File: config.mk
export PLATFORM = asap7
export DESIGN_NAME = pc_fetch_sequencer
export DESIGN_NICKNAME = d
export VERILOG_FILES = /design/src/rtl/pc_fetch_sequencer_pkg.sv /design/src/rtl/pc_next_mux.sv /design/src/rtl/pc_fetch_sequencer.sv
export SDC_FILE = /design/constraint.sdc
export NUM_CORES = 1
export LEC_CHECK = 0
export ABC_AREA = 1
export BUFFER_PORTS_ARGS = -buffer_cell BUFx2_ASAP7_75t_R
export CAP_MARGIN = 40
export CORE_AREA = 1 1 20.9 21.1
export CORNER = WC
export DETAILED_ROUTE_END_ITERATION = 8
export DIE_AREA = 0 0 21.9 22.1
export PLACE_DENSITY = 0.53
export SETUP_SLACK_MARGIN = 20.0
export SLEW_MARGIN = 15
export SYNTH_ARGS = -nofsm -noshare
export SYNTH_HDL_FRONTEND = slang
export SYNTH_SLANG_ARGS = --single-unit
File: constraint.sdc
# times in ps, capacitances in fF
create_clock -name clk -period 1045 [get_ports clk]
set_input_delay 156.75 -clock clk [delete_from_list [all_inputs] [get_ports clk]]
set_output_delay 156.75 -clock clk [all_outputs]
set_load 1 [all_outputs]
File: src/rtl/pc_fetch_sequencer_pkg.sv
// Shared types and constants for the KGP-RISC fetch sequencer: FSM state
// encoding, next-PC select codes and the PC increment / alignment constants.
package pc_fetch_sequencer_pkg;

  typedef enum logic [2:0] {
    ST_IDLE   = 3'd0,
    ST_FETCH  = 3'd1,
    ST_ISSUE  = 3'd2,
    ST_HALTED = 3'd3,
    ST_FAULT  = 3'd4
  } state_e;

  typedef enum logic [1:0] {
    SEL_HOLD   = 2'd0,
    SEL_SEQ    = 2'd1,
    SEL_TARGET = 2'd2
  } pc_sel_e;

  localparam logic [31:0] PC_INC           = 32'd4;
  localparam logic [31:0] DEFAULT_RESET_PC = 32'hFFFF_FFFC;
  localparam logic [1:0]  ALIGN_MASK       = 2'b00;
  localparam int unsigned TIMER_W          = 16;

  function automatic logic is_aligned(input logic [31:0] addr);
    return addr[1:0] == ALIGN_MASK;
  endfunction

endpackage

File: src/rtl/pc_next_mux.sv
// Next-PC selection: hold, sequential (+4, wrapping modulo 2^32) or redirect
// target, plus a misalignment flag for the redirect target.
module pc_next_mux
  import pc_fetch_sequencer_pkg::*;
(
  input  logic [31:0] i_pc,
  input  logic [1:0]  i_sel,
  input  logic [31:0] i_target,
  output logic [31:0] o_pc_next,
  output logic        o_misaligned
);

  always_comb begin
    o_pc_next = i_pc;
    case (pc_sel_e'(i_sel))
      SEL_SEQ:    o_pc_next = i_pc + PC_INC;
      SEL_TARGET: o_pc_next = i_target;
      default:    o_pc_next = i_pc;
    endcase
  end

  assign o_misaligned = !is_aligned(i_target);

endmodule

File: src/rtl/pc_fetch_sequencer.sv
// Program-counter and instruction-fetch sequencer: one imem request at a time,
// each fetched word handed to the datapath over a valid/ready handshake.
module pc_fetch_sequencer
  import pc_fetch_sequencer_pkg::*;
#(
  parameter logic [31:0] RESET_PC = DEFAULT_RESET_PC,
  parameter int unsigned TIMEOUT  = 16
) (
  input  logic        clk,
  input  logic        rst,
  input  logic        start,
  output logic        imem_req,
  output logic [31:0] imem_addr,
  input  logic        imem_ack,
  input  logic [31:0] imem_rdata,
  output logic        instr_valid,
  output logic [31:0] instr,
  output logic [31:0] instr_pc,
  input  logic        instr_ready,
  input  logic        redirect_valid,
  input  logic [31:0] redirect_target,
  input  logic        halt_req,
  output logic [31:0] pc,
  output logic        halted,
  output logic        fault
);

  localparam logic [TIMER_W-1:0] TIMEOUT_LAST = TIMER_W'(TIMEOUT - 1);

  state_e               r_state;
  state_e               w_state_next;
  logic [31:0]          r_pc;
  logic [31:0]          w_pc_next;
  pc_sel_e              w_pc_sel;
  logic                 w_misaligned;
  logic [TIMER_W-1:0]   r_cnt;
  logic [TIMER_W-1:0]   w_cnt_next;
  logic                 w_capture;
  logic [31:0]          r_instr;
  logic [31:0]          r_instr_pc;
  logic                 r_imem_req;
  logic                 r_instr_valid;
  logic                 r_halted;
  logic                 r_fault;

  pc_next_mux u_pc_next_mux (
    .i_pc         (r_pc),
    .i_sel        (w_pc_sel),
    .i_target     (redirect_target),
    .o_pc_next    (w_pc_next),
    .o_misaligned (w_misaligned)
  );

  // NOTE: every signal is given a default before the case so that no path
  // leaves one unassigned, which would otherwise infer a latch.
  always_comb begin
    w_state_next = r_state;
    w_pc_sel     = SEL_HOLD;
    w_cnt_next   = '0;
    w_capture    = 1'b0;
    case (r_state)
      ST_IDLE: begin
        if (start) begin
          w_pc_sel     = SEL_SEQ;
          w_state_next = ST_FETCH;
        end
      end
      ST_FETCH: begin
        if (imem_ack) begin
          w_capture    = 1'b1;
          w_state_next = ST_ISSUE;
        end else if (r_cnt == TIMEOUT_LAST) begin
          w_state_next = ST_FAULT;
        end else begin
          w_cnt_next = r_cnt + 1'b1;
        end
      end
      ST_ISSUE: begin
        // Control inputs only matter on the cycle the datapath accepts.
        if (instr_ready) begin
          if (halt_req) begin
            w_state_next = ST_HALTED;
          end else if (redirect_valid && w_misaligned) begin
            w_state_next = ST_FAULT;
          end else if (redirect_valid) begin
            w_pc_sel     = SEL_TARGET;
            w_state_next = ST_FETCH;
          end else begin
            w_pc_sel     = SEL_SEQ;
            w_state_next = ST_FETCH;
          end
        end
      end
      ST_HALTED: begin
        if (start) begin
          w_pc_sel     = SEL_SEQ;
          w_state_next = ST_FETCH;
        end
      end
      ST_FAULT: w_state_next = ST_FAULT;
      default:  w_state_next = ST_IDLE;
    endcase
  end

  // NOTE: sequential state uses non-blocking assignments so every register
  // samples pre-edge values regardless of statement order.
  always_ff @(posedge clk or posedge rst) begin
    if (rst) begin
      r_state       <= ST_IDLE;
      r_pc          <= RESET_PC;
      r_cnt         <= '0;
      r_instr       <= '0;
      r_instr_pc    <= '0;
      r_imem_req    <= 1'b0;
      r_instr_valid <= 1'b0;
      r_halted      <= 1'b0;
      r_fault       <= 1'b0;
    end else begin
      r_state       <= w_state_next;
      r_pc          <= w_pc_next;
      r_cnt         <= w_cnt_next;
      if (w_capture) begin
        r_instr    <= imem_rdata;
        r_instr_pc <= r_pc;
      end
      // Status outputs are registered from the next state so they never glitch.
      r_imem_req    <= (w_state_next == ST_FETCH);
      r_instr_valid <= (w_state_next == ST_ISSUE);
      r_halted      <= (w_state_next == ST_HALTED);
      r_fault       <= (w_state_next == ST_FAULT);
    end
  end

  assign imem_req    = r_imem_req;
  assign imem_addr   = r_pc;
  assign instr_valid = r_instr_valid;
  assign instr       = r_instr;
  assign instr_pc    = r_instr_pc;
  assign pc          = r_pc;
  assign halted      = r_halted;
  assign fault       = r_fault;

endmodule

==> reports/qor.yml, run 1 <==
timing:
  tns_ps: 0
  setup_slack_ps: 403
  final-hold-violation-count: 0
  worst_pin_slew_ps: 228
  rsz0062_at_grt: "no"
  period_needed_ps: 642
  finalMaxSlewViolations: 0
  fmax_ghz: 1.56
  setup_viol: 0
  maxSlewHeadroom_pct: 28.7
  finalCritPeriodShare_pct: 61.5
  skew_ps: 8.83
pwr:
  p_leak_nw: 1200
  power_density_mw_per_mm2: 4390
  ir_drop_v: 0.00100
synthesis:
  syn_area_per_cell_um2: 0.130
  synthCells: 749
  yosysTopAreaCell: "DFFASRHQNx1"
  synth_top_cell_area_share_pct: 44.4
  synth_area_leaders: "DFFASRHQNx1, NOR2x1, AO21x1"
  syn-cell-area_um2: 97.3
  synth-seq-area-share_pct: 44.4
  synthDistinctLibCells: 32
  synth_warnings: 1
  ys_ff_latch: 114
die:
  die_x_um: 21.9
  core_um2: 397
  top_level_ports: 203
  placementRows: 74
  die_area_um2: 484
  die_h_um: 22.1
  initial_core_util_pct: 24.5
cts:
  ctsHoldBuffers: 0
  post_cts_resized: 0
  tritoncts: "built"
  numCtsBuffers: 17
  cts.clk_slew.worst_paths_ps: 23
  clockBufferDepth: 2
  cts.sinks: 114
  cts_setup_buffers: 0
  h-tree-depth: 4
  clock_latency_ps: 128
  cts_root_buf: "BUFx4"
placed_design:
  post_dp_cell_area_um2: 116
  gp_congestion: 0.537
  port_buffers: 196
  place_ws_ps: 374
  hpwl_um: 1800
detailed_routing:
  first_pass_iters: 3
  drcViolationCount: 0
  ant_nets: 0
  wl_per_cell_um: 2.01
  drt_wl_total_um: 2380
  drt-initial-drc-count: 112
  viasPerCell: 5.94
  vias: 7013
setup_path:
  worstSetupStartpointType: "flip-flop"
  arrival_ps: 734
  cpMostUsedCell: "OAI21x1"
  rr_endpoint: "imem_addr[13]"
  r2r-start: "r_state[1]"
  worstPathCellList: "INVx4 -> AND4x1 -> OAI21x1 -> OAI21x1 -> BUFx5 -> INVx2 -> OA21x2 -> NOR2x1"
  critical_path_class: "reg2reg"
  reg2reg_slack_ps: 403
  reg2reg_depth: 8
  crit_buf_inv: 3
  critPathMaxFanout: 38
  critical_path_required_ps: 1136
  worst_setup_path_end_kind: "flip-flop"
  crit_family: "buffers and inverters"
  cpPeakStageDelay_ps: 126
  cpMaxStageDelayCell: "DFFASRHQNx1"
run:
  maxCapViolCount: 0
grt:
  grt_max_degree: 63
  grt_overflow: 0
  grtUsageTotal_pct: 6.06
  first_global_vias: 6666
  grt_pass1_wl_um: 3620
layout:
  final_net_count: 1091
  utilization_pct: 30.4
  drive_gt1_share_pct: 28.3
  layout_commonest_cell: "BUFx2"
  n_antenna_cell: 0
  multiInputGateArea_um2: 42.0
  syn2layout_area_growth_pct: 24.1
  final_cell_area_um2: 121
  fillers: 1952
  layout_common_cells: "BUFx2, INVx1, NOR2x1"
  regArea_um2: 43.2
min_path:
  whs_path_depth: 2
  min_path_type: "in2reg"
  hold_end: "instr[22]"
  hold_start: "imem_rdata[22]"
outcome:
  status: "finished clean"
==> final cells by class <==
type | count | share of cell area, %
well taps | 148 | 3.57
repair buffers | 202 | 12.3
tie cells | 120 | 4.35
clock buffers | 21 | 3.31
clock inverters | 11 | 0.785
multi-input cells | 429 | 34.8
inverters | 136 | 5.11
flip-flops and latches | 114 | 35.8
==> where the power goes <==
group	internal (mW)	switching [mW]	total, mW
Combinational	0.111	0.123	0.235
Clock	0.0658	0.0464	0.112
Sequential	0.146	0.0359	0.182
==> cell usage after synthesis (all sizes together) <==
cell type	instances
INV	136
NOR2	118
DFFASRHQN	114
AO21	78
BUF	68
NAND2	67
OAI21	43
AND3	32
AOI21	21
AND2	18
OA21	14
NAND3	8
AND4	6
OR3	5
AOI211	4
NOR3	3
OR2	3
AOI22	2
OAI22	2
OR4	2
XOR2	2
OA22	1
TIEHI	1
TIELO	1
==> state kept, by name (all words and copies together), names as in the netlist <==
register     cells
fault            1
halted           1
imem_addr       30
imem_req         1
instr           32
instr_pc        30
instr_valid      1
r_cnt           16
r_state          2
==> metrics by stage <==
stage,hold slack (ps),total power [mW],instances
floorplan,85.8,0.363,867
global placement,93.2,0.422,1149
detailed placement,93.4,0.423,1149
CTS,50.5,0.538,1181
global route,45.9,0.557,1181
finish,59.2,0.530,1181
==> worst register-to-register path, stage by stage (launching register included) <==
cell	delay, ps
DFFASRHQNx1	126
INVx4	30
AND4x1	101
OAI21x1	40
OAI21x1	17
BUFx5	83
INVx2	122
OA21x2	69
NOR2x1	17
==> routing by layer <==
layer	track usage (%)	wire length [µm]
M2	13.9	993
M3	10.7	1050
M4	2.64	213
M5	2.76	123
M6	0	0
M7	0	0
==> cells by family after synthesis <==
| family | synth area share, % |
|---|---|
| and+or+nand+nor | 25.2 |
| buffers and inverters | 12.3 |
| AOI/OAI and AO/OA | 17.6 |
| DFF | 44.4 |
| xor gates and xnor gates | 0.330 |
| other | 0.0899 |
==> worst max path at each step <==
stage                     to  startpoint  cells past startpoint
5_1_grt        imem_addr[17]  r_state[1]                      8
2_1_floorplan  imem_addr[10]         rst                      1
3_3_place_gp   imem_addr[13]    halt_req                      9
4_1_cts        imem_addr[13]  r_state[1]                      8
3_5_place_dp   imem_addr[13]    halt_req                      9
6_report       imem_addr[13]  r_state[1]                      8
(Power assumes the default switching activity.)
==> run 2: changes to the inputs <==
--- a/config.mk
+++ b/config.mk
@@ -5,14 +5,14 @@
 export SDC_FILE = /design/constraint.sdc
 export NUM_CORES = 1
 export LEC_CHECK = 0
-export ABC_AREA = 1
+export ABC_AREA = 0
 export BUFFER_PORTS_ARGS = -buffer_cell BUFx2_ASAP7_75t_R
 export CAP_MARGIN = 40
-export CORE_AREA = 1 1 20.9 21.1
+export CORE_AREA = 1 1 20.3 20.5
 export CORNER = WC
 export DETAILED_ROUTE_END_ITERATION = 8
-export DIE_AREA = 0 0 21.9 22.1
-export PLACE_DENSITY = 0.53
+export DIE_AREA = 0 0 21.3 21.5
+export PLACE_DENSITY = 0.55
 export SETUP_SLACK_MARGIN = 20.0
 export SLEW_MARGIN = 15
 export SYNTH_ARGS = -nofsm -noshare
==> constraint.sdc (replaced) <==
# times in ps, capacitances in fF
create_clock -name clk -period 580 [get_ports clk]
set_input_delay 87 -clock clk [delete_from_list [all_inputs] [get_ports clk]]
set_output_delay 87 -clock clk [all_outputs]
set_load 1 [all_outputs]
==> reports/qor.yml, run 2 <==
timing:
  maxSlewHeadroom_pct: 39.7
  final-hold-violation-count: 0
  rsz0062_at_grt: "no"
  finalCritPeriodShare_pct: 88.8
  worst_pin_slew_ps: 193
  skew_ps: 8.43
  period_needed_ps: 515
  setup_slack_ps: 64.8
  tns_ps: 0
  fmax_ghz: 1.94
  setup_viol: 0
  finalMaxSlewViolations: 0
die:
  die_h_um: 21.5
  die_x_um: 21.3
  top_level_ports: 203
  die_area_um2: 458
  core_um2: 369
  placementRows: 71
  initial_core_util_pct: 24.9
synthesis:
  synth_common_cells: "DFFASRHQNx1, INVx1, BUFx2"
  synth_warnings: 1
  synthDistinctLibCells: 35
  synth_top_cell_area_share_pct: 47.1
  synthCells: 674
  syn_area_per_cell_um2: 0.136
  ys_async_sr_fraction_pct: 100
  yosysTopAreaCell: "DFFASRHQNx1"
  yosysMostFrequentCell: "DFFASRHQNx1"
  synth-seq-area-share_pct: 47.1
  ys.flop_type: "DFFASRHQNx1"
  ys_ff_latch: 114
  synth_area_leaders: "DFFASRHQNx1, OA21x2, BUFx2"
  syn-cell-area_um2: 91.8
outcome:
  status: "finished clean"
cts:
  tritoncts: "built"
  cts.sinks: 114
  clock_latency_ps: 126
  cts_root_buf: "BUFx4"
  post_cts_resized: 0
  h-tree-depth: 4
  ctsHoldBuffers: 6
  clockBufferDepth: 2
  cts.clk_slew.worst_paths_ps: 21
  numCtsBuffers: 17
  cts_setup_buffers: 0
placed_design:
  post_dp_cell_area_um2: 112
  gp_congestion: 0.570
  hpwl_um: 1800
  place_inst: 1078
  port_buffers: 196
  place_ws_ps: 70.7
setup_path:
  cpMostUsedCell: "OR5x1"
  worstSetupStartpointType: "flip-flop"
  cpPeakStageDelay_ps: 118
  critical_path_required_ps: 672
  crit_family: "simple AND/OR/NAND/NOR gates"
  arrival_ps: 607
  cpMaxStageDelayCell: "DFFASRHQNx1"
  worst_setup_path_end_kind: "flip-flop"
  critical_path_class: "reg2reg"
  crit_buf_inv: 0
  worstPathCellList: "OR5x1 -> OR5x1 -> OR4x1 -> XOR2x2 -> AND2x2"
  critPathMaxFanout: 8
detailed_routing:
  viasPerCell: 6.48
  drt-initial-drc-count: 142
  wl_m3_um: 1110
  vias: 7243
  wl_m2_um: 997
  first_pass_iters: 3
  ant_nets: 0
  m4WireLength_um: 187
  wl_per_cell_um: 2.19
  drcViolationCount: 0
  drt_wl_total_um: 2450
grt:
  grt_pass1_wl_um: 3720
  grt_overflow: 0
  grt_max_degree: 59
  first_global_vias: 6584
  grtUsageTotal_pct: 6.53
run:
  maxCapViolCount: 0
layout:
  syn2layout_area_growth_pct: 27.8
  layout_common_cells: "BUFx2, DFFASRHQNx1, TIEHIx1"
  largest_reg_flops: 32
  drive_gt1_share_pct: 41.7
  fillers: 1843
  final_cell_area_um2: 117
  final_net_count: 1034
  finalNonFillerCells: 1118
  n_antenna_cell: 0
  layout_commonest_cell: "BUFx2"
pwr:
  p_leak_nw: 1200
  p_comb_share_pct: 43.1
  power_density_mw_per_mm2: 7490
  internal_power_uw: 576
  ir_drop_v: 0.00156
  clkPwrFrac_pct: 23.6
  p_sw_uw: 301
  switching_share_pct: 34.3
  pwr-share-seq_pct: 33.3
min_path:
  min_path_type: "in2reg"
-- run 2: changes by cell type after synthesis, moves of 11 or more --
cell     previous run  this run
NOR2x1            115         5
OA21x2             14        71
AO21x1             78        28
OR2x2               3        44
OAI21x1            43         7
BUFx2              52        74
OR3x1               5        25
AOI21x1            21         4
INVx1             128       112
AO22x1              0        15
AO32x1              0        11
OR4x1               2        13
-- run 2: cells by family after synthesis --
family	share of synthesized area (%)
xor gates and xnor gates	0.524
AOI/OAI and AO/OA	20.9
and+or+nand+nor	19.6
DFF	47.1
buffers and inverters	11.9
other	0.0953
-- run 2: cell type report --
class / count / area, µm² / area share, %
clock buffer: 25 / 4.52 / 3.86
tap: 142 / 4.14 / 3.53
sequential: 114 / 43.2 / 36.9
clock inverter: 7 / 0.554 / 0.473
inverter: 112 / 4.96 / 4.23
tie: 120 / 5.25 / 4.48
multi-input combinational: 367 / 37.6 / 32.1
timing repair buffer: 231 / 17.0 / 14.5
-- run 2: through the flow --
step                      power, mW  utilization, %  hold WS, ps
after floorplan               0.567               -         92.1
after global placement        0.677            30.3          105
after detailed placement      0.678            30.3          105
after CTS                     0.890            31.8        0.643
after global routing          0.920            31.8         3.08
final                         0.878            31.8         12.6
-- run 2: power by group through the flow --
stage | logic, mW | clock network [mW] | registers [mW]
after floorplan | 0.272 | 0 | 0.295
after global placement | 0.382 | 0 | 0.295
after CTS | 0.385 | 0.213 | 0.292
after detailed placement | 0.383 | 0 | 0.296
final | 0.378 | 0.207 | 0.292
after global routing | 0.405 | 0.220 | 0.296
-- run 2: path summary, 6_finish.rpt --
kind | slack [ps] | from | endpoint | cells after the start
min in group asynchronous | 33 | rst | instr_pc[17] | 3
min | 13 | imem_ack | r_state[1] | 2
max | 65 | r_cnt[0] | r_cnt[15] | 5
max reg2reg | 65 | r_cnt[0] | r_cnt[15] | 5
min reg2reg | 105 | instr[22] | instr[22] | 2
max in group asynchronous | 366 | rst | instr[2] | 4
-- run 2: layer usage --
metal | global-route usage, % | vias to the layer above | part of all wire, %
M7 | 0 | - | 0
M6 | 0 | 0 | 0
M5 | 3.01 | 0 | 6.3
M4 | 2.25 | 147 | 7.6
M3 | 11.9 | 404 | 45
M2 | 15.1 | 4033 | 41
M1 | - | 2659 | -
==> run 3: changes to the inputs <==
--- a/config.mk
+++ b/config.mk
@@ -13,6 +13,7 @@
 export DETAILED_ROUTE_END_ITERATION = 8
 export DIE_AREA = 0 0 21.3 21.5
 export PLACE_DENSITY = 0.55
+export REMOVE_ABC_BUFFERS = 1
 export SETUP_SLACK_MARGIN = 20.0
 export SLEW_MARGIN = 15
 export SYNTH_ARGS = -nofsm -noshare
==> reports/qor.yml, run 3 (synthesized netlist as in run 2, its figures left out) <==
outcome:
  status: "finished clean"
timing:
  maxSlewHeadroom_pct: 27.9
  skew_ps: 7.69
  finalCritPeriodShare_pct: 87.5
  period_needed_ps: 508
  fmax_ghz: 1.97
  rsz0062_at_grt: "no"
  worst_pin_slew_ps: 231
  final-hold-violation-count: 0
  setup_viol: 0
  finalMaxSlewViolations: 0
  fin_worst_hold_slack_ps: 16.5
detailed_routing:
  viasPerCell: 6.41
  drt-initial-drc-count: 117
  drcViolationCount: 0
  wl_per_cell_um: 2.18
  vias: 7184
  ant_nets: 0
  first_pass_iters: 4
  drt_wl_total_um: 2440
setup_path:
  arrival_ps: 599
  reg2reg_slack_ps: 72
  r2r-start: "r_cnt[0]"
  critical_path_class: "reg2reg"
  critical_path_required_ps: 671
  worstSetupStartpointType: "flip-flop"
  reg2reg_depth: 5
  worst_setup_path_end_kind: "flip-flop"
  rr_endpoint: "r_cnt[15]"
  critPathMaxFanout: 8
cts:
  cts_root_buf: "BUFx4"
  post_cts_resized: 0
  h-tree-depth: 4
  clockBufferDepth: 2
  numCtsBuffers: 17
  cts.clk_slew.worst_paths_ps: 22
  cts.sinks: 114
  tritoncts: "built"
  clock_latency_ps: 125
pwr:
  power_density_mw_per_mm2: 7510
  totalPowerFinal_uw: 884
  ir_drop_v: 0.00189
  p_leak_nw: 1210
min_path:
  hold_end: "r_state[1]"
  min_path_type: "in2reg"
  hold_start: "imem_ack"
  whs_path_depth: 2
layout:
  layout_commonest_cell: "BUFx2"
  finalNonFillerCells: 1121
  n_antenna_cell: 0
  syn2layout_area_growth_pct: 28.3
  utilization_pct: 31.9
  drive_gt1_share_pct: 41.9
  largest_reg_flops: 32
  final_net_count: 1037
  layout_common_cells: "BUFx2, DFFASRHQNx1, TIEHIx1"
  fillers: 1838
die:
  core_um2: 369
  die_area_um2: 458
  placementRows: 71
  initial_core_util_pct: 24.9
  top_level_ports: 203
  die_x_um: 21.3
  die_h_um: 21.5
grt:
  first_global_vias: 6466
  grt_pass1_wl_um: 3660
  grtUsageTotal_pct: 6.46
  grt_overflow: 0
  grt_max_degree: 50
placed_design:
  hpwl_um: 1820
  port_buffers: 196
  place_inst: 1082
  gp_congestion: 0.543
run:
  maxCapViolCount: 0
==> run 3: cell types whose count changed in the layout (fill, tap and decap cells not counted), sizes merged <==
cell  delta
INV      +3
==> run 3: final cells by class <==
class / count / area (µm²) / area share (%)
tie: 120 / 5.25 / 4.46
multi-input combinational: 367 / 37.6 / 31.9
clock buffer: 22 / 4.33 / 3.68
timing repair buffer: 234 / 17.4 / 14.8
clock inverter: 10 / 0.860 / 0.731
tap: 142 / 4.14 / 3.52
inverter: 112 / 4.94 / 4.20
sequential: 114 / 43.2 / 36.7
==> run 3: through the flow <==
step | setup TNS, ps | instance area, µm² | worst slack, ps
6_report | 0 | 118 | 72.2
5_1_grt | 0 | 118 | 57.9
4_1_cts | 0 | 118 | 73.7
3_5_place_dp | 0 | 112 | 78.4
3_3_place_gp | 0 | 112 | 81.4
2_1_floorplan | -19744 | 91.0 | -281
==> run 3: repair_timing <==
action,CTS,global route
hold buffers,5,2
hold endpoints to repair,5,2
setup endpoints to repair,0,0
setup buffers,0,0
==> run 3: how the worst max path moves through the flow <==
stage                       from       endpoint  slack (ps)  depth (start not counted)
floorplan                    rst  imem_addr[10]        -281                          1
global placement        r_cnt[0]      r_cnt[15]          81                          5
detailed placement      r_cnt[0]      r_cnt[15]          78                          5
CTS                     r_cnt[0]      r_cnt[15]          74                          5
global route        imem_addr[4]  imem_addr[26]          58                          5
finish                  r_cnt[0]      r_cnt[15]          72                          5
==> run 3: where the power goes <==
part           leakage (nW)  internal (mW)  switching (mW)  total (mW)
registers               270          0.261          0.0275       0.289
clock network           103          0.127          0.0843       0.212
logic                   836          0.188           0.194       0.383
total                  1210          0.577           0.306       0.884
==> run 3: layer usage <==
| layer | routed length (µm) | track usage (%) | share of wire [%] | vias up |
|---|---|---|---|---|
| M7 | 0 | 0 | 0 | - |
| M6 | 0 | 0 | 0 | 0 |
| M5 | 104 | 2.13 | 4.3 | 0 |
| M4 | 196 | 2.40 | 8.0 | 111 |
| M3 | 1090 | 11.7 | 45 | 408 |
| M2 | 1050 | 15.6 | 43 | 4000 |
| M1 | - | - | - | 2665 |
==> run 3: worst max-delay path, stage by stage, from the launching register on <==
cell	delay, ps
DFFASRHQNx1	115
OR5x1	93
OR5x1	111
OR4x1	74
XOR2x2	53
AND2x2	27
